This design was run with modified .lib files in place of the original ASAP7 PDK's. Gate delays, capacitances and power were changed (see the excerpt below), so these are not the results of the original ASAP7. The PDK's .lef, .gds and wire RC files are unchanged.

### config.mk
export PLATFORM = asap7
export DESIGN_NAME = branch_resolve
export DESIGN_NICKNAME = d
export VERILOG_FILES = /design/src/rtl/branch_resolve.sv
export SDC_FILE = /design/constraint.sdc
export NUM_CORES = 1
export LEC_CHECK = 0
export BUFFER_PORTS_ARGS = -buffer_cell BUFx2_ASAP7_75t_R
export CAP_MARGIN = 40
export CELL_PAD_IN_SITES_DETAIL_PLACEMENT = 0
export CELL_PAD_IN_SITES_GLOBAL_PLACEMENT = 1
export CORE_UTILIZATION = 49
export CORNER = TC
export DETAILED_ROUTE_END_ITERATION = 12
export GPL_TIMING_DRIVEN = 0
export HOLD_SLACK_MARGIN = 6.0
export PLACE_DENSITY = 0.95
export SLEW_MARGIN = 30
export SYNTH_ARGS = -nofsm -noshare
export SYNTH_HDL_FRONTEND = slang
export SYNTH_SLANG_ARGS = --single-unit
export TC_NLDM_LIB_FILES = /design/modified/asap7sc7p5t_AO_RVT_TT_nldm_211120.lib /design/modified/asap7sc7p5t_INVBUF_RVT_TT_nldm_220122.lib /design/modified/asap7sc7p5t_OA_RVT_TT_nldm_211120.lib /design/modified/asap7sc7p5t_SIMPLE_RVT_TT_nldm_211120.lib /design/modified/asap7sc7p5t_SEQ_RVT_TT_nldm_220123.lib
### constraint.sdc
# times in ps, capacitances in fF
create_clock -name clk -period 1180 [get_ports clk]
set_input_delay 59 -clock clk [delete_from_list [all_inputs] [get_ports clk]]
set_output_delay 59 -clock clk [all_outputs]
set_load 2 [all_outputs]
### src/rtl/branch_resolve.sv
// Execute-stage branch resolution: pairs an issued branch/jump with next-cycle
// comparator verdict, offers a held redirect to fetch, or raises a misaligned trap.
module branch_resolve #(
    parameter int XLEN = 32
) (
    input  logic            clk,
    input  logic            reset_n,
    input  logic            valid_in,
    input  logic            is_branch,
    input  logic            is_jump,
    input  logic [2:0]      function_select,
    input  logic [XLEN-1:0] pc,
    input  logic [XLEN-1:0] target,
    input  logic            cmp_result,
    output logic            stall_out,
    output logic            redirect_valid,
    input  logic            redirect_ready,
    output logic [XLEN-1:0] redirect_pc,
    output logic            flush,
    output logic            trap_valid,
    output logic [XLEN-1:0] trap_pc,
    output logic [XLEN-1:0] branch_count,
    output logic [XLEN-1:0] taken_count,
    output logic [1:0]      state_dbg
);

    // Redirect handshake: redirect_valid is held with redirect_pc stable until a
    // cycle where redirect_valid & redirect_ready; redirect_ready alone does nothing.
    typedef enum logic [1:0] {
        IDLE    = 2'd0,
        RESOLVE = 2'd1,
        PENDING = 2'd2
    } state_t;

    state_t          state;
    state_t          state_nxt;
    logic [XLEN-1:0] e1_pc;
    logic [XLEN-1:0] e1_target;
    logic            e1_jump;
    logic            e1_branch;
    logic            taken;
    logic            aligned;
    logic            capture;

    // funct3 is routed straight to the comparator; nothing here decodes it.
    logic unused_function_select;
    assign unused_function_select = ^function_select;

    assign stall_out      = (state == PENDING);
    assign redirect_valid = (state == PENDING);
    assign state_dbg      = state;

    always_comb begin
        taken     = (state == RESOLVE) && (e1_jump || (e1_branch && cmp_result));
        aligned   = (e1_target[1:0] == 2'b00);
        // A taken resolution kills whatever is presented in the same cycle.
        capture   = valid_in && (is_branch || is_jump) && !stall_out && !taken;
        state_nxt = state;
        case (state)
            IDLE: begin
                if (capture) state_nxt = RESOLVE;
            end
            RESOLVE: begin
                if (taken)        state_nxt = aligned ? PENDING : IDLE;
                else if (capture) state_nxt = RESOLVE;
                else              state_nxt = IDLE;
            end
            PENDING: begin
                if (redirect_ready) state_nxt = IDLE;
            end
            default: state_nxt = IDLE;
        endcase
    end

    always_ff @(posedge clk or negedge reset_n) begin
        if (!reset_n) begin
            state        <= IDLE;
            e1_pc        <= '0;
            e1_target    <= '0;
            e1_jump      <= 1'b0;
            e1_branch    <= 1'b0;
            redirect_pc  <= '0;
            flush        <= 1'b0;
            trap_valid   <= 1'b0;
            trap_pc      <= '0;
            branch_count <= '0;
            taken_count  <= '0;
        end else begin
            state      <= state_nxt;
            flush      <= taken && aligned;
            trap_valid <= taken && !aligned;
            if (capture) begin
                e1_pc     <= pc;
                e1_target <= target;
                e1_jump   <= is_jump;
                e1_branch <= is_branch;
            end
            if (taken && aligned)  redirect_pc <= e1_target;
            if (taken && !aligned) trap_pc     <= e1_pc;
            if ((state == RESOLVE) && e1_branch) begin
                branch_count <= branch_count + XLEN'(1);
                if (taken) taken_count <= taken_count + XLEN'(1);
            end
        end
    end

endmodule

### asap7_excerpts/config.mk
# Some lines of asap7/config.mk
# A value set with ?= is a default, which the design's own settings replace.
export DONT_USE_CELLS          = *x1p*_ASAP7* *xp*_ASAP7*
export DONT_USE_CELLS          += SDF* ICG*
export IO_PLACER_H             ?= M4
export IO_PLACER_V             ?= M5
export PLACE_DENSITY ?= 0.60
export MIN_ROUTING_LAYER       ?= M2
export MIN_CLK_ROUTING_LAYER   ?= M4
export MAX_ROUTING_LAYER       ?= M7
### asap7_excerpts/tech.lef
# Some lines of asap7/lef/asap7_tech_1x_201209.lef
LAYER M2
  TYPE ROUTING ;
  DIRECTION HORIZONTAL ;
  WIDTH 0.018 ;
  PITCH 0.045 0.036 ;
END M2
LAYER M3
  TYPE ROUTING ;
  DIRECTION VERTICAL ;
  PITCH 0.036 ;
  WIDTH 0.018 ;
END M3
LAYER M4
  TYPE ROUTING ;
  DIRECTION HORIZONTAL ;
  PITCH 0.048 ;
  WIDTH 0.024 ;
END M4
LAYER M5
  TYPE ROUTING ;
  DIRECTION VERTICAL ;
  PITCH 0.048 ;
  WIDTH 0.024 ;
END M5
LAYER M6
  TYPE ROUTING ;
  DIRECTION HORIZONTAL ;
  PITCH 0.064 ;
  WIDTH 0.032 ;
END M6
LAYER M7
  TYPE ROUTING ;
  DIRECTION VERTICAL ;
  PITCH 0.064 ;
  WIDTH 0.032 ;
  TYPE ROUTING ;
  DIRECTION VERTICAL ;
END M7
# Some lines of asap7/lef/asap7sc7p5t_28_R_1x_220121a.lef
SITE asap7sc7p5t
  CLASS CORE ;
  SIZE 0.054 BY 0.270 ;
END asap7sc7p5t
### asap7_excerpts/setRC.tcl
# Some lines of asap7/setRC.tcl
# kohm/um and fF/um, for estimates until the routed wires are extracted.
set_layer_rc -layer M2 -resistance 4.62311E-02 -capacitance 1.84542E-01
set_layer_rc -layer M3 -resistance 3.63251E-02 -capacitance 1.53955E-01
set_layer_rc -layer M4 -resistance 2.03083E-02 -capacitance 1.89434E-01
set_layer_rc -layer M5 -resistance 1.93005E-02 -capacitance 1.71593E-01
set_layer_rc -layer M6 -resistance 1.18619E-02 -capacitance 1.76146E-01
set_layer_rc -layer M7 -resistance 1.25311E-02 -capacitance 1.47030E-01
set_wire_rc -signal -resistance 3.23151E-02 -capacitance 1.73323E-01
set_wire_rc -clock -resistance 5.13971E-02 -capacitance 1.44549E-01
### asap7_excerpts/modified/cells.lib
/* Modified .lib (not the original ASAP7 values) */
/* Excerpt of the modified library that the flow read. Cells: for some kinds of gate, the type with
   the most instances after synthesis of the first run. It also covers part of the worst setup path
   after layout of the first run. Delay tables are given for some arcs of that path, cut to the rows
   and columns near its slews and loads. Where several tables fit an arc's edges, the slowest sets
   its delay; tables that set no delay on this path are left out. Further tables are examples, with
   their first few index points only. Units and nominal conditions, the same in each file, are given
   once. Everything else is left out. */
/* /design/modified/asap7sc7p5t_AO_RVT_TT_nldm_211120.lib (modified) */
library (asap7sc7p5t_AO_RVT_TT_nldm_211120) {
  delay_model : table_lookup;
  capacitive_load_unit (1,ff);
  leakage_power_unit : "1pW";
  time_unit : "1ps";
  voltage_unit : "1V";
  input_threshold_pct_fall : 50;
  input_threshold_pct_rise : 50;
  nom_voltage : 0.7;
  output_threshold_pct_fall : 50;
  output_threshold_pct_rise : 50;
  slew_lower_threshold_pct_fall : 10;
  slew_lower_threshold_pct_rise : 10;
  slew_upper_threshold_pct_fall : 90;
  slew_upper_threshold_pct_rise : 90;
  lu_table_template (delay_template_7x7_x1) {
    variable_1 : input_net_transition;
    variable_2 : total_output_net_capacitance;
  }
  cell (AO21x1_ASAP7_75t_R) {
    area : 0.08748;
    leakage_power () {
      value : 83.7198;
    }
    pin (Y) {
      direction : output;
      function : "(A1 * A2) + (B)";
      timing () {
        related_pin : "A1";
        timing_sense : positive_unate;
        timing_type : combinational;
        cell_rise (delay_template_7x7_x1) {
          index_1 ("5, 10, 20");
          index_2 ("0.72, 1.44, 2.88");
          values ( \
            "19.0162, 22.7486, 29.5307", \
            "20.2798, 24.0104, 30.7863", \
            "22.6008, 26.3353, 33.125" \
          );
        }
      }
    }
    pin (A1) {
      direction : input;
      capacitance : 0.589387;
      rise_capacitance : 0.589387;
      fall_capacitance : 0.580328;
    }
    pin (A2) {
      direction : input;
      capacitance : 0.604221;
      rise_capacitance : 0.604221;
      fall_capacitance : 0.603787;
    }
    pin (B) {
      direction : input;
      capacitance : 0.604981;
      rise_capacitance : 0.598381;
      fall_capacitance : 0.604981;
    }
  }
}
/* /design/modified/asap7sc7p5t_INVBUF_RVT_TT_nldm_220122.lib (modified) */
library (asap7sc7p5t_INVBUF_RVT_TT_nldm_211120) {
  lu_table_template (delay_template_7x7_x1) {
    variable_1 : input_net_transition;
    variable_2 : total_output_net_capacitance;
  }
  cell (BUFx2_ASAP7_75t_R) {
    area : 0.0729;
    leakage_power () {
      value : 163.711;
    }
    pin (Y) {
      direction : output;
      function : "A";
    }
    pin (A) {
      direction : input;
      capacitance : 0.539622;
      rise_capacitance : 0.539622;
      fall_capacitance : 0.539572;
    }
  }
  cell (BUFx3_ASAP7_75t_R) {
    area : 0.08748;
    pin (Y) {
      direction : output;
      function : "A";
      timing () {
        related_pin : "A";
        timing_sense : positive_unate;
        timing_type : combinational;
        cell_fall (delay_template_7x7_x1) {
          index_1 ("20, 40, 80");
          index_2 ("2.88, 5.76, 11.52");
          values ( \
            "25.2059, 29.0917, 35.8551", \
            "31.7799, 35.7946, 42.7599", \
            "40.8799, 45.1288, 52.3324" \
          );
        }
      }
    }
    pin (A) {
      direction : input;
      capacitance : 0.635886;
      rise_capacitance : 0.635886;
      fall_capacitance : 0.635862;
    }
  }
  cell (INVx1_ASAP7_75t_R) {
    area : 0.04374;
    leakage_power () {
      value : 61.9021;
    }
    pin (Y) {
      direction : output;
      function : "!A";
      timing () {
        related_pin : "A";
        timing_sense : negative_unate;
        timing_type : combinational;
        cell_rise (delay_template_7x7_x1) {
          index_1 ("5, 10, 20");
          index_2 ("0.72, 1.44, 2.88");
          values ( \
            "6.97622, 9.93966, 15.7313", \
            "8.78635, 11.7321, 17.486", \
            "11.7091, 15.4213, 21.3762" \
          );
        }
      }
    }
    pin (A) {
      direction : input;
      capacitance : 0.526939;
      rise_capacitance : 0.526939;
      fall_capacitance : 0.5267;
    }
  }
}
/* /design/modified/asap7sc7p5t_OA_RVT_TT_nldm_211120.lib (modified) */
library (asap7sc7p5t_OA_RVT_TT_nldm_211120) {
  lu_table_template (delay_template_7x7_x1) {
    variable_1 : input_net_transition;
    variable_2 : total_output_net_capacitance;
  }
  cell (OA21x2_ASAP7_75t_R) {
    area : 0.10206;
    leakage_power () {
      value : 158.262;
    }
    pin (Y) {
      direction : output;
      function : "(A1 * B) + (A2 * B)";
      timing () {
        related_pin : "A1";
        timing_sense : positive_unate;
        timing_type : combinational;
        cell_rise (delay_template_7x7_x1) {
          index_1 ("5, 10, 20");
          index_2 ("1.44, 2.88, 5.76");
          values ( \
            "34.7076, 40.776, 51.3086", \
            "37.2101, 43.2744, 53.794", \
            "42.6571, 48.6293, 59.1673" \
          );
        }
      }
    }
    pin (A1) {
      direction : input;
      capacitance : 0.54359;
      rise_capacitance : 0.536202;
      fall_capacitance : 0.54359;
    }
    pin (A2) {
      direction : input;
      capacitance : 0.573193;
      rise_capacitance : 0.572246;
      fall_capacitance : 0.573193;
    }
    pin (B) {
      direction : input;
      capacitance : 0.561201;
      rise_capacitance : 0.561201;
      fall_capacitance : 0.553809;
    }
  }
}
/* /design/modified/asap7sc7p5t_SIMPLE_RVT_TT_nldm_211120.lib (modified) */
library (asap7sc7p5t_SIMPLE_RVT_TT_nldm_211120) {
  lu_table_template (delay_template_7x7_x1) {
    variable_1 : input_net_transition;
    variable_2 : total_output_net_capacitance;
  }
  power_lut_template (power_template_7x7_x1) {
    variable_1 : input_transition_time;
    variable_2 : total_output_net_capacitance;
  }
  cell (AND2x2_ASAP7_75t_R) {
    area : 0.08748;
    leakage_power () {
      value : 136.305;
    }
    pin (Y) {
      direction : output;
      function : "(A * B)";
      timing () {
        related_pin : "A";
        timing_sense : positive_unate;
        timing_type : combinational;
        cell_rise (delay_template_7x7_x1) {
          index_1 ("5, 10");
          index_2 ("1.44, 2.88, 5.76");
          values ( \
            "17.4632, 20.6834, 26.2782", \
            "18.5518, 21.7623, 27.3786" \
          );
        }
      }
    }
    pin (A) {
      direction : input;
      capacitance : 0.473659;
      rise_capacitance : 0.473659;
      fall_capacitance : 0.460701;
    }
    pin (B) {
      direction : input;
      capacitance : 0.515796;
      rise_capacitance : 0.515504;
      fall_capacitance : 0.515796;
    }
  }
  cell (NAND2x1_ASAP7_75t_R) {
    area : 0.08748;
    leakage_power () {
      value : 94.8849;
    }
    pin (Y) {
      direction : output;
      function : "(!A) + (!B)";
      timing () {
        related_pin : "A";
        timing_sense : negative_unate;
        timing_type : combinational;
        cell_rise (delay_template_7x7_x1) {
          index_1 ("5, 10, 20");
          index_2 ("0.72, 1.44");
          values ( \
            "15.3581, 19.7451", \
            "17.8969, 22.4279", \
            "23.311, 27.7567" \
          );
        }
      }
    }
    pin (A) {
      direction : input;
      capacitance : 0.950576;
      rise_capacitance : 0.950576;
      fall_capacitance : 0.915812;
    }
    pin (B) {
      direction : input;
      capacitance : 0.950718;
      rise_capacitance : 0.949289;
      fall_capacitance : 0.950718;
    }
  }
  cell (NOR2x1_ASAP7_75t_R) {
    area : 0.08748;
    leakage_power () {
      value : 65.6502;
    }
    pin (Y) {
      direction : output;
      function : "(!A * !B)";
      timing () {
        related_pin : "A";
        timing_sense : negative_unate;
        timing_type : combinational;
        cell_rise (delay_template_7x7_x1) {
          index_1 ("5, 10");
          index_2 ("0.72, 1.44, 2.88");
          values ( \
            "8.54645, 11.13, 16.2197", \
            "9.93105, 12.535, 17.6512" \
          );
        }
      }
      internal_power () {
        related_pin : "B";
        rise_power (power_template_7x7_x1) {
          index_1 ("5, 10, 20");
          index_2 ("0.72, 1.44");
          values ( \
            "0.230362, 0.234877", \
            "0.223058, 0.230005", \
            "0.218044, 0.221745" \
          );
        }
      }
    }
    pin (A) {
      direction : input;
      capacitance : 0.811102;
      rise_capacitance : 0.780632;
      fall_capacitance : 0.811102;
    }
    pin (B) {
      direction : input;
      capacitance : 0.823916;
      rise_capacitance : 0.823916;
      fall_capacitance : 0.821915;
    }
  }
  cell (OR3x1_ASAP7_75t_R) {
    area : 0.08748;
    leakage_power () {
      value : 94.835;
    }
    pin (Y) {
      direction : output;
      function : "(A) + (B) + (C)";
    }
    pin (A) {
      direction : input;
      capacitance : 0.621084;
      rise_capacitance : 0.621084;
      fall_capacitance : 0.618883;
    }
    pin (B) {
      direction : input;
      capacitance : 0.580715;
      rise_capacitance : 0.56883;
      fall_capacitance : 0.580715;
    }
    pin (C) {
      direction : input;
      capacitance : 0.581015;
      rise_capacitance : 0.568022;
      fall_capacitance : 0.581015;
    }
  }
  cell (OR4x1_ASAP7_75t_R) {
    area : 0.10206;
    pin (Y) {
      direction : output;
      function : "(A) + (B) + (C) + (D)";
      timing () {
        related_pin : "D";
        timing_sense : positive_unate;
        timing_type : combinational;
        cell_fall (delay_template_7x7_x1) {
          index_1 ("20, 40, 80");
          index_2 ("1.44, 2.88");
          values ( \
            "54.0988, 62.2794", \
            "58.3152, 66.4543", \
            "64.5451, 73.007" \
          );
        }
      }
    }
    pin (A) {
      direction : input;
      capacitance : 0.625984;
      rise_capacitance : 0.625984;
      fall_capacitance : 0.622123;
    }
    pin (B) {
      direction : input;
      capacitance : 0.579448;
      rise_capacitance : 0.568128;
      fall_capacitance : 0.579448;
    }
    pin (C) {
      direction : input;
      capacitance : 0.575166;
      rise_capacitance : 0.56388;
      fall_capacitance : 0.575166;
    }
    pin (D) {
      direction : input;
      capacitance : 0.595594;
      rise_capacitance : 0.582532;
      fall_capacitance : 0.595594;
    }
  }
  cell (TIEHIx1_ASAP7_75t_R) {
    area : 0.04374;
    leakage_power () {
      value : 1.09604;
    }
    pin (H) {
      direction : output;
      function : "1";
    }
  }
  cell (XNOR2x1_ASAP7_75t_R) {
    area : 0.17496;
    pin (Y) {
      direction : output;
      function : "(A * B) + (!A * !B)";
      timing () {
        related_pin : "B";
        timing_sense : negative_unate;
        timing_type : combinational;
        when : "!A";
        cell_rise (delay_template_7x7_x1) {
          index_1 ("20, 40");
          index_2 ("0.72, 1.44, 2.88");
          values ( \
            "14.6719, 17.9536, 23.9328", \
            "18.4229, 22.3207, 29.219" \
          );
        }
      }
    }
    pin (A) {
      direction : input;
      capacitance : 1.41319;
      rise_capacitance : 1.38231;
      fall_capacitance : 1.41319;
    }
    pin (B) {
      direction : input;
      capacitance : 1.41021;
      rise_capacitance : 1.40006;
      fall_capacitance : 1.41021;
    }
  }
  cell (XNOR2x2_ASAP7_75t_R) {
    area : 0.16038;
    leakage_power () {
      value : 269.652;
    }
    pin (Y) {
      direction : output;
      function : "(A * B) + (!A * !B)";
      internal_power () {
        related_pin : "B";
        when : "!A";
        rise_power (power_template_7x7_x1) {
          index_1 ("5, 10, 20");
          index_2 ("1.44, 2.88, 5.76");
          values ( \
            "0.528866, 0.537331, 0.545649", \
            "0.524591, 0.532705, 0.540718", \
            "0.518294, 0.526408, 0.534878" \
          );
        }
      }
    }
    pin (A) {
      direction : input;
      capacitance : 0.904569;
      rise_capacitance : 0.900605;
      fall_capacitance : 0.904569;
    }
    pin (B) {
      direction : input;
      capacitance : 0.874524;
      rise_capacitance : 0.874524;
      fall_capacitance : 0.777266;
    }
  }
}
/* /design/modified/asap7sc7p5t_SEQ_RVT_TT_nldm_220123.lib (modified) */
library (asap7sc7p5t_SEQ_RVT_TT_nldm_220123) {
  lu_table_template (delay_template_7x7) {
    variable_1 : input_net_transition;
    variable_2 : total_output_net_capacitance;
  }
  power_lut_template (passive_power_template_7x1) {
    variable_1 : input_transition_time;
  }
  cell (DFFASRHQNx1_ASAP7_75t_R) {
    area : 0.37908;
    leakage_power () {
      value : 352.037;
    }
    pin (QN) {
      direction : output;
      function : "IQN";
      timing () {
        related_pin : "CLK";
        timing_sense : non_unate;
        timing_type : rising_edge;
        cell_fall (delay_template_7x7) {
          index_1 ("10, 20");
          index_2 ("1.44, 2.88, 5.76");
          values ( \
            "86.794, 99.9708, 119.443", \
            "91.6645, 104.844, 124.32" \
          );
        }
      }
    }
    pin (CLK) {
      direction : input;
      capacitance : 0.421238;
      rise_capacitance : 0.421238;
      fall_capacitance : 0.419597;
      internal_power () {
        when : "(!D * !RESETN * !SETN * !QN)";
        rise_power (passive_power_template_7x1) {
          index_1 ("5, 10, 20");
          values ( \
            "0.312406, 0.309006, 0.303297" \
          );
        }
      }
    }
    pin (D) {
      direction : input;
      capacitance : 0.511128;
      rise_capacitance : 0.511128;
      fall_capacitance : 0.508467;
    }
    pin (RESETN) {
      direction : input;
      capacitance : 0.673209;
      rise_capacitance : 0.673209;
      fall_capacitance : 0.670965;
    }
    pin (SETN) {
      direction : input;
      capacitance : 0.9823;
      rise_capacitance : 0.980288;
      fall_capacitance : 0.9823;
    }
    ff (IQN,IQNN) {
      clear : "!SETN";
      clocked_on : "CLK";
      next_state : "!D";
      preset : "!RESETN";
    }
  }
}
# results with the modified .lib
# [Use of the excerpt's cells after synthesis of the first run]
[synth_cells_by_type] lib_cell="DFFASRHQNx1" count=198 area_um2=75.058
[synth_cells_by_type] lib_cell="INVx1" count=134 area_um2=5.861
[synth_cells_by_type] lib_cell="NOR2x1" count=74 area_um2=6.474
[synth_cells_by_type] lib_cell="AO21x1" count=67 area_um2=5.861
[synth_cells_by_type] lib_cell="NAND2x1" count=64 area_um2=5.599
[synth_cells_by_type] lib_cell="OA21x2" count=63 area_um2=6.430
[synth_cells_by_type] lib_cell="XNOR2x2" count=60 area_um2=9.623
[synth_cells_by_type] lib_cell="OR3x1" count=41 area_um2=3.587
[synth_cells_by_type] lib_cell="OR4x1" count=39 area_um2=3.980
[synth_cells_by_type] lib_cell="BUFx2" count=30 area_um2=2.187
[synth_cells_by_type] lib_cell="AND2x2" count=4 area_um2=0.350
[synth_cells_by_type] lib_cell="XNOR2x1" count=2 area_um2=0.350
[synth_cells_by_type] lib_cell="BUFx3" count=1 area_um2=0.087
[synth_cells_by_type] lib_cell="TIEHIx1" count=1 area_um2=0.044
[synth_cells_by_type] lib_cell="other types (6)" count=33 area_um2=3.601
[synth_cells_by_type] lib_cell="total" count=811 area_um2=129.091

# [Slew, load and delay along the final worst setup path of the first run]
# With extracted wires. A load is pins plus wire; the timer also models wire resistance, so a delay can differ from the table's value at that load.
[layout_path_start] path_kind="register to register" launch_clock_arrival_ps=89.2
[layout_path_arcs] lib_cell="DFFASRHQNx1" arc="CLK -> QN" edge_in_out="rise -> fall" wire_delay_in_ps=0.0 input_transition_ps=19.4 output_load_fF=3.30 arc_delay_ps=107.2 t_out_ps=196.4
[layout_path_arcs] lib_cell="OR3x1" arc="B -> Y" edge_in_out="fall -> fall" wire_delay_in_ps=0.3 input_transition_ps=60.2 output_load_fF=1.83 arc_delay_ps=54.8 t_out_ps=251.5
[layout_path_arcs] lib_cell="OR5x1" arc="E -> Y" edge_in_out="fall -> fall" wire_delay_in_ps=0.2 input_transition_ps=25.8 output_load_fF=2.25 arc_delay_ps=71.7 t_out_ps=323.3
[layout_path_arcs] lib_cell="BUFx3" arc="A -> Y" edge_in_out="fall -> fall" wire_delay_in_ps=0.4 input_transition_ps=35.9 output_load_fF=8.28 arc_delay_ps=36.9 t_out_ps=360.7
[layout_path_arcs] lib_cell="OR5x1" arc="E -> Y" edge_in_out="fall -> fall" wire_delay_in_ps=1.2 input_transition_ps=26.1 output_load_fF=4.29 arc_delay_ps=82.9 t_out_ps=444.7
[layout_path_arcs] lib_cell="OR4x1" arc="D -> Y" edge_in_out="fall -> fall" wire_delay_in_ps=0.2 input_transition_ps=54.3 output_load_fF=1.63 arc_delay_ps=61.5 t_out_ps=506.5
[layout_path_arcs] lib_cell="XNOR2x1" arc="B -> Y" edge_in_out="fall -> rise" wire_delay_in_ps=0.2 input_transition_ps=26.5 output_load_fF=0.68 arc_delay_ps=15.7 t_out_ps=522.4
[layout_capture] arrival_ps=522.4 required_ps=1241.8 setup_slack_ps=719.4

# results with the modified .lib
==> metrics.yaml, run 1 <==
floorplanning:
  start_util_pct: 50.0
  die-width_um: 18.2
  io-pin-count: 208
  die_h_um: 18.2
  coreArea_sq_um: 258
  rows: 59
  dieArea_sq_um: 332
logic_synthesis:
  synth_top_area_share_pct: 58.1
  synthFlopType: "DFFASRHQNx1"
  avgSynthCellArea_sq_um: 0.159
  yosysMostFrequentCell: "DFFASRHQNx1"
  ys_top_cells_by_area: "DFFASRHQNx1 58%, XNOR2x2 7.5%, NOR2x1 5.0%"
  ys_ff_latch: 198
  synthArstFlopShare_pct: 100
  ys_seq_area_share_pct: 58.1
  yosysWarnings: 1
  synthTopCellsByCount: "198 x DFFASRHQNx1, 134 x INVx1, 74 x NOR2x1"
  syn_area_sq_um: 129
  synth_cells: 811
  synth_top_area_cell: "DFFASRHQNx1"
  synth_cell_types: 20
sta:
  fin_setup_tns_ps: 0
  finClkSkew_ps: 7.56
  hold_viol_final: 0
  fmax_mhz: 2170
  slew_violations: 0
  min_period_ps: 461
  max-slew-margin-rel_pct: 58.2
  setup_viol: 0
  hold_ws_ps: 12.2
  worst_pin_slew_ps: 134
  post-route-period-util_pct: 39.0
  rsz0062_at_grt: "false"
detailed_routing:
  drt_iter0_markers: 223
  ant_nets: 0
  drt-pass1-iter-count: 4
  avgRoutedWirePerCell_um: 1.84
  drc_errors: 0
  viasPerCell: 6.20
  vias: 9319
  drt-total-wl_um: 2760
min_path:
  hp-class: "in2reg"
  hold_depth: 4
  min_from: "valid_in"
  min_to: "state_dbg[0]$_DFFE_PN0P_"
cts:
  clkTransAtPathRegs_ps: 20
  numCtsBuffers: 17
  cts_setup_buffers: 0
  htree_levels: 4
  cts_tree: "done"
  clockBufferDepth: 2
  cts_root_buffer: "BUFx4"
  cts_sinks: 198
  clkLatencyLatePin_ps: 92
global_routing:
  grt_pass1_wl_um: 4400
  track_usage_pct: 10.3
  grt_max_degree: 68
  grt_overflow: 0
  grt_pass1_vias: 9052
place:
  dpl.hpwl_um: 1970
  gp_congestion: 0.538
  io_buffers: 204
critical_path:
  cp-start-kind: "register"
  worstSetupEndpointType: "register"
  critical_path_buf_inv_count: 1
  path_delay_family: "simple AND/OR/NAND/NOR gates"
  crit_type: "reg2reg"
  r2r-start: "branch_count[1]$_DFFE_PN0P_"
  regToRegEndpoint: "branch_count[24]$_DFFE_PN0P_"
  crit_fanout: 10
  crit_chain: "OR3x1 -> OR5x1 -> BUFx3 -> OR5x1 -> OR4x1 -> XNOR2x1"
  cpMaxStageDelayCell: "DFFASRHQNx1"
  required_ps: 1242
  rrSetupSlack_ps: 719
  path_common_cell: "OR5x1"
  critPathMaxStageDelay_ps: 107
  worstRegToRegCells: 6
  cp.arrival_ps: 522
power_and_ir_drop:
  vdd_drop_max_mv: 2.01
  p_per_area_nw_per_um2: 4250
  p_leak_uw: 0.137
flow_run:
  cap_viol_max_count: 0
cells_and_area:
  nets: 1445
  diodes: 0
  flow.area_growth_from_synthesis_pct: 35.3
  drive_gt1_share_pct: 39.4
status:
  status: "finished clean"
-- cell type report --
class                           instances  area (sq um)
Multi-Input combinational cell        447          45.9
Fill cell                            1280          83.4
Clock inverter                         15          4.10
Buffer                                 31          2.27
Tap cell                              118          3.44
Inverter                              134          5.86
Timing Repair Buffer                  344          26.0
Sequential cell                       198          75.1
Clock buffer                           17          3.37
Tie cell                              198          8.66
-- kinds of logic (layout without fill, tap and decap cells) --
group                     after synthesis  in the layout  share of synthesized area [%]
xor gates and xnor gates               62             62                           7.73
buffers and inverters                 165            541                           6.30
DFF                                   198            198                           58.1
AOI/OAI and AO/OA                     136            136                           10.2
other                                   1            198                         0.0339
and+or+nand+nor                       249            249                           17.6
-- metrics by stage --
step                      cells  area (sq um)  total power, uW  utilization (%)  setup WS [ps]
after floorplan            1008           138              540                -            746
after global placement     1330           156              608             60.5            721
after detailed placement   1332           157              610             60.8            717
after CTS                  1502           175              745             67.7            720
after global routing       1502           175              768             67.7            710
final                      1502           175              742             67.7            719
-- what timing repair did --
item	in CTS	in global routing
hold buffers	138	0
endpoints found under the hold margin	135	0
endpoints found under the setup margin	0	0
-- cell usage in the layout (no fill, tap or decap), types with 3 or more instances in the layout --
cell type    synthesis  layout
BUFx2               30     370
DFFASRHQNx1        198     198
TIEHIx1              1     198
INVx1              134     134
NOR2x1              74      74
AO21x1              67      67
NAND2x1             64      64
OA21x2              63      63
XNOR2x2             60      60
OR3x1               41      41
OR4x1               39      39
BUFx10               0      16
OR5x1               14      14
OR2x2               11      11
AND2x2               4       4
OAI21x1              4       4
CKINVDCx10           0       4
CKINVDCx8            0       3
-- worst max path at each step --
stage | startpoint | depth (start not counted) | slack (ps) | to
floorplan | branch_count[1]$_DFFE_PN0P_ | 6 | 746 | branch_count[24]$_DFFE_PN0P_
global placement | branch_count[1]$_DFFE_PN0P_ | 6 | 721 | branch_count[24]$_DFFE_PN0P_
detailed placement | branch_count[1]$_DFFE_PN0P_ | 6 | 717 | branch_count[24]$_DFFE_PN0P_
CTS | branch_count[1]$_DFFE_PN0P_ | 6 | 720 | branch_count[24]$_DFFE_PN0P_
global route | branch_count[1]$_DFFE_PN0P_ | 6 | 710 | branch_count[24]$_DFFE_PN0P_
finish | branch_count[1]$_DFFE_PN0P_ | 6 | 719 | branch_count[24]$_DFFE_PN0P_
-- registers in the layout (all words and copies together), names as in the netlist --
| signal | flops |
|---|---|
| trap_pc | 32 |
| flush | 1 |
| taken_count | 32 |
| e1_pc | 32 |
| redirect_pc | 32 |
| branch_count | 32 |
| e1_branch | 1 |
| e1_jump | 1 |
| state_dbg | 2 |
| trap_valid | 1 |
| e1_target | 32 |
-- layer usage --
| layer | global-route usage [%] | up-vias | share of wire, % | wire, um |
|---|---|---|---|---|
| M2 | 22.6 | 5025 | 34 | 930 |
| M4 | 3.06 | 142 | 11 | 297 |
| M1 | - | 3498 | - | - |
| M6 | 0 | 0 | 0 | 0 |
| M3 | 21.7 | 652 | 51 | 1400 |
| M5 | 3.33 | 2 | 4.9 | 135 |
| M7 | 0 | - | 0 | 0 |
-- worst min-delay path: stages --
cell      delay (ps)
BUFx2             15
BUFx2             19
OAI21x1           16
AOI211x1          14
-- power by group --
group / switching, uW / internal (uW) / total, uW
logic: 132 / 121 / 252
registers: 38.5 / 319 / 358
clock network: 81.5 / 50.3 / 132
total: 252 / 490 / 742
(Power assumes the default switching activity.)
==> run 2: changes to the inputs <==
- ABC_AREA: unset -> 1
- CORE_UTILIZATION: 49 -> 45
- PLACE_DENSITY: 0.95 -> 0.91
- clock period: 1180 -> 440 ps (I/O delays scaled with it)
# results with the modified .lib
==> metrics.yaml, run 2 <==
floorplanning:
  start_util_pct: 45.6
  io-pin-count: 208
  die-width_um: 20.6
  rows: 68
  coreArea_sq_um: 340
  die_h_um: 20.6
  dieArea_sq_um: 423
sta:
  hold_ws_ps: 10.9
  fin_setup_tns_ps: 0
  setup_viol: 0
  post-route-period-util_pct: 77.6
  worst_pin_slew_ps: 152
  fmax_mhz: 2930
  max-slew-margin-rel_pct: 52.4
  finClkSkew_ps: 7.26
  hold_viol_final: 0
  min_period_ps: 342
  slew_violations: 0
  rsz0062_at_grt: "false"
logic_synthesis:
  ys_seq_area_share_pct: 48.4
  synthArstFlopShare_pct: 100
  synthTopCellsByCount: "292 x INVx1, 265 x NOR2x1, 198 x DFFASRHQNx1"
  yosysWarnings: 1
  syn_area_sq_um: 155
  yosysMostFrequentCell: "INVx1"
  synth_top_area_cell: "DFFASRHQNx1"
  ys_top_cells_by_area: "DFFASRHQNx1 48%, NOR2x1 15%, INVx1 8.2%"
  synth_top_area_share_pct: 48.4
  avgSynthCellArea_sq_um: 0.133
  synth_cells: 1166
  synth_cell_types: 24
  ys_ff_latch: 198
  synthFlopType: "DFFASRHQNx1"
status:
  status: "finished clean"
critical_path:
  cp.arrival_ps: 407
  crit_type: "reg2reg"
  critical_path_buf_inv_count: 2
  r2r-start: "state_dbg[1]$_DFFE_PN0P_"
  critPathLaunch: "state_dbg[1]$_DFFE_PN0P_"
  cpMaxStageDelayCell: "DFFASRHQNx1"
  worstSetupEndpointType: "register"
  crit_fanout: 10
  cp-start-kind: "register"
  crit_chain: "INVx2 -> NOR3x1 -> INVx2 -> NOR2x2 -> NAND2x1 -> NOR2x1 -> XOR2x2"
  path_delay_family: "simple AND/OR/NAND/NOR gates"
  required_ps: 506
  critPathMaxStageDelay_ps: 111
  path_common_cell: "INVx2"
global_routing:
  grt_pass1_vias: 11600
  grt_overflow: 0
  grt_pass1_wl_um: 5550
  track_usage_pct: 9.98
  grt_max_degree: 73
detailed_routing:
  viasPerCell: 5.73
  routed-wl-m4_um: 309
  ant_nets: 0
  wl_m2_um: 1220
  vias: 11600
  drt-pass1-iter-count: 4
  drt-total-wl_um: 3380
  wl_m3_um: 1750
  avgRoutedWirePerCell_um: 1.66
  drt_iter0_markers: 146
  drc_errors: 0
cts:
  cts_sinks: 198
  clkLatencyLatePin_ps: 93
  cts_setup_buffers: 0
  numCtsBuffers: 17
  clkTransAtPathRegs_ps: 18
  clockBufferDepth: 2
  cts_tree: "done"
  hold_buffers: 292
  htree_levels: 4
  cts_root_buffer: "BUFx4"
cells_and_area:
  final_cell_mix: "511 x BUFx2, 294 x INVx1, 265 x NOR2x1"
  flow.area_growth_from_synthesis_pct: 35.2
  layout_commonest_cell: "BUFx2"
  drive_gt1_share_pct: 37.8
  diodes: 0
  nets: 1958
  finalCoreUtilization_pct: 61.7
power_and_ir_drop:
  p_leak_uw: 0.169
  vdd_drop_max_mv: 3.22
  p_per_area_nw_per_um2: 9080
place:
  dpl.hpwl_um: 2360
  gp_congestion: 0.559
  io_buffers: 204
min_path:
  min_from: "target[6]"
  hp-class: "in2reg"
flow_run:
  cap_viol_max_count: 0
==> run 2: path summary, 6_finish.rpt <==
check	endpoint	slack (ps)	depth (start not counted)
max	taken_count[18]$_DFFE_PN0P_	98	7
min in group asynchronous	taken_count[23]$_DFFE_PN0P_	22	7
min reg2reg	redirect_pc[0]$_DFFE_PN0P_	76	1
min	e1_target[6]$_DFFE_PN0P_	11	7
max in group asynchronous	trap_pc[20]$_DFFE_PN0P_	276	8
max reg2reg	taken_count[18]$_DFFE_PN0P_	98	7
==> run 2: area by class of cell <==
cell class / count / area [sq um]
buffer: 36 / 4.45
tie: 198 / 8.66
multi-input combinational: 632 / 62.4
sequential: 198 / 75.1
fill: 1736 / 130
clock buffer: 18 / 3.54
timing repair buffer: 502 / 37.5
clock inverter: 13 / 1.04
inverter: 299 / 13.2
tap: 136 / 3.97
==> run 2: per-layer routing <==
metal	up-vias	part of all wire, %	track usage (%)
M1	4647	-	-
M2	6246	36	21.4
M3	622	52	21.6
M4	124	9.1	2.92
M5	0	3.0	2.64
M6	0	0	0
M7	-	0	0
==> run 2: kinds of logic after synthesis <==
group,after synthesis,synth area share [%]
XOR/XNOR,47,4.86
AO/OA/AOI/OAI,81,6.10
flip-flops,198,48.4
other,1,0.0282
AND/OR/NAND/NOR,504,29.3
buffers and inverters,335,11.4
==> run 2: power breakdown <==
part	leakage, uW	internal [uW]	switching (uW)
logic	0.119	295	434
clock network	0.00772	125	188
registers	0.0421	799	64.8
total	0.169	1220	686
==> run 2: worst reg2reg max path, stage delays in order (launching register included) <==
cell	delay, ps
DFFASRHQNx1	111
INVx2	24
NOR3x1	30
INVx2	20
NOR2x2	24
NAND2x1	54
NOR2x1	18
XOR2x2	36
==> run 2: per-stage QoR <==
stage,cells,area [sq um],total power (uW),setup WS [ps]
global route,2032,210,1980,79.9
finish,2032,210,1910,98.4
floorplan,1363,164,1360,135
CTS,2028,210,1910,96.5
global placement,1703,183,1530,80.0
detailed placement,1705,184,1540,105
==> run 3: changes to the inputs <==
- clock period: 440 -> 340 ps (I/O delays scaled with it)
# results with the modified .lib
==> metrics.yaml, run 3 (synthesis gave the netlist of run 2 again) <==
floorplanning:
  io-pin-count: 208
  die_h_um: 20.6
  start_util_pct: 45.6
  dieArea_sq_um: 423
  rows: 68
  coreArea_sq_um: 340
  die-width_um: 20.6
sta:
  min_period_ps: 329
  max-slew-margin-rel_pct: 48.5
  worst_pin_slew_ps: 165
  slew_violations: 0
  setup_viol: 0
  layout_setup_ws_ps: 10.6
  post-route-period-util_pct: 96.9
  finClkSkew_ps: 7.47
  hold_viol_final: 0
  rsz0062_at_grt: "true"
  fmax_mhz: 3040
global_routing:
  grt_overflow: 0
  grt_pass1_wl_um: 5800
  grt_max_degree: 73
  grt_pass1_vias: 11900
  track_usage_pct: 10.5
critical_path:
  cp-start-kind: "register"
  crit_fanout: 10
  crit_type: "reg2reg"
  critPathMaxStageDelay_ps: 95
  cp.arrival_ps: 394
  worstSetupEndpointType: "register"
  worstRegToRegCells: 9
  r2r-start: "state_dbg[1]$_DFFE_PN0P_"
  rrSetupSlack_ps: 11
  regToRegEndpoint: "e1_pc[13]$_DFFE_PN0P_"
  cpMaxStageDelayCell: "DFFASRHQNx1"
  crit_chain: "BUFx3 -> NOR2x2 -> AOI211x1 -> INVx1 -> NOR2x2 -> BUFx6f -> BUFx6f -> AOI21x1 -> BUFx2"
  required_ps: 405
place:
  io_buffers: 204
  gp_congestion: 0.559
  dpl-instance-area_sq_um: 184
  post-place-ws_ps: 5.07
  dpl.hpwl_um: 2360
  place_inst: 1705
detailed_routing:
  viasPerCell: 5.84
  drt-pass1-iter-count: 4
  vias: 12200
  ant_nets: 0
  drc_errors: 0
  avgRoutedWirePerCell_um: 1.72
  drt_iter0_markers: 112
  drt-total-wl_um: 3590
cells_and_area:
  ff_latch_area_sq_um: 75.1
  multi_input_area_sq_um: 62.4
  final_cell_mix: "556 x BUFx2, 294 x INVx1, 265 x NOR2x1"
  nets: 2009
  finalCoreUtilization_pct: 62.9
  flow.area_growth_from_synthesis_pct: 37.8
  fin_cells: 2083
  drive_gt1_share_pct: 39.4
  diodes: 0
  layout_commonest_cell: "BUFx2"
  postLayoutCellArea_sq_um: 214
  nFillCells: 1699
power_and_ir_drop:
  p_leak_uw: 0.174
  p_per_area_nw_per_um2: 11600
  vdd_drop_max_mv: 4.51
  power_uw: 2490
cts:
  clockBufferDepth: 2
  clkTransAtPathRegs_ps: 19
  clkLatencyLatePin_ps: 93
  numCtsBuffers: 17
  cts_tree: "done"
  cts_sinks: 198
  htree_levels: 4
  cts_root_buffer: "BUFx4"
min_path:
  min_to: "e1_jump$_DFFE_PN0P_"
  hp-class: "in2reg"
  min_from: "is_jump"
  hold_depth: 7
status:
  status: "finished clean"
flow_run:
  cap_viol_max_count: 0
==> run 3: changes by cell type in the layout (fill, tap and decap cells not counted), sizes merged <==
cell	previous run	this run
BUF	556	607
==> run 3: layout make-up <==
class,instances,share of cell area (%)
inverters,299,6.18
well taps,136,1.85
multi-input cells,632,29.2
clock buffers,18,1.66
flip-flops and latches,198,35.1
repair buffers,553,19.3
tie cells,198,4.05
clock inverters,13,0.484
plain buffers,36,2.15
==> run 3: worst max path at each step <==
stage | start | to | slack, ps
final | state_dbg[1]$_DFFE_PN0P_ | e1_pc[13]$_DFFE_PN0P_ | 11
after global routing | e1_branch$_DFFE_PN0P_ | taken_count[31]$_DFFE_PN0P_ | -2
after CTS | e1_branch$_DFFE_PN0P_ | e1_pc[24]$_DFFE_PN0P_ | 4
after detailed placement | state_dbg[1]$_DFFE_PN0P_ | taken_count[18]$_DFFE_PN0P_ | 5
after global placement | reset_n | e1_pc[18]$_DFFE_PN0P_ | -15
after floorplan | state_dbg[1]$_DFFE_PN0P_ | taken_count[18]$_DFFE_PN0P_ | 35
==> run 3: per-stage QoR <==
| stage | hold slack [ps] | setup TNS (ps) |
|---|---|---|
| final | 11.0 | 0 |
| after CTS | 6.51 | 0 |
| after global placement | 37.0 | -1378 |
| after floorplan | -13.7 | 0 |
| after global routing | 7.44 | -3.31 |
| after detailed placement | 17.7 | 0 |
==> run 3: worst max-delay path: cells and delay by family, from the launching register on <==
family                 cells  cell delay [ps]
buffers and inverters      5              131
AND/OR/NAND/NOR            2               40
flip-flops                 1               95
AO/OA/AOI/OAI              2               31
==> run 3: routing by layer <==
| metal | share of wire, % | routed length (um) | global-route usage (%) | vias to the layer above |
|---|---|---|---|---|
| M5 | 3.4 | 123 | 2.94 | 0 |
| M3 | 52 | 1870 | 22.9 | 752 |
| M4 | 9.7 | 347 | 2.79 | 125 |
| M2 | 35 | 1250 | 22.4 | 6529 |
| M7 | 0 | 0 | 0 | - |
| M1 | - | - | - | 4749 |
| M6 | 0 | 0 | 0 | 0 |
==> run 3: report_power, final <==
group	leakage [uW]	total [uW]	switching [uW]	internal [uW]
Combinational	0.124	962	573	390
Clock	0.00772	407	245	162
Sequential	0.0421	1120	85.4	1030
Total	0.174	2490	903	1590
==> run 3: timing repair <==
action / in CTS / in global routing
setup buffers: 1 / 4
hold endpoints to repair: 267 / 0
setup endpoints to repair: 1 / 45
cloned: 0 / 1
pin swaps: 0 / 2
hold buffers: 341 / 0
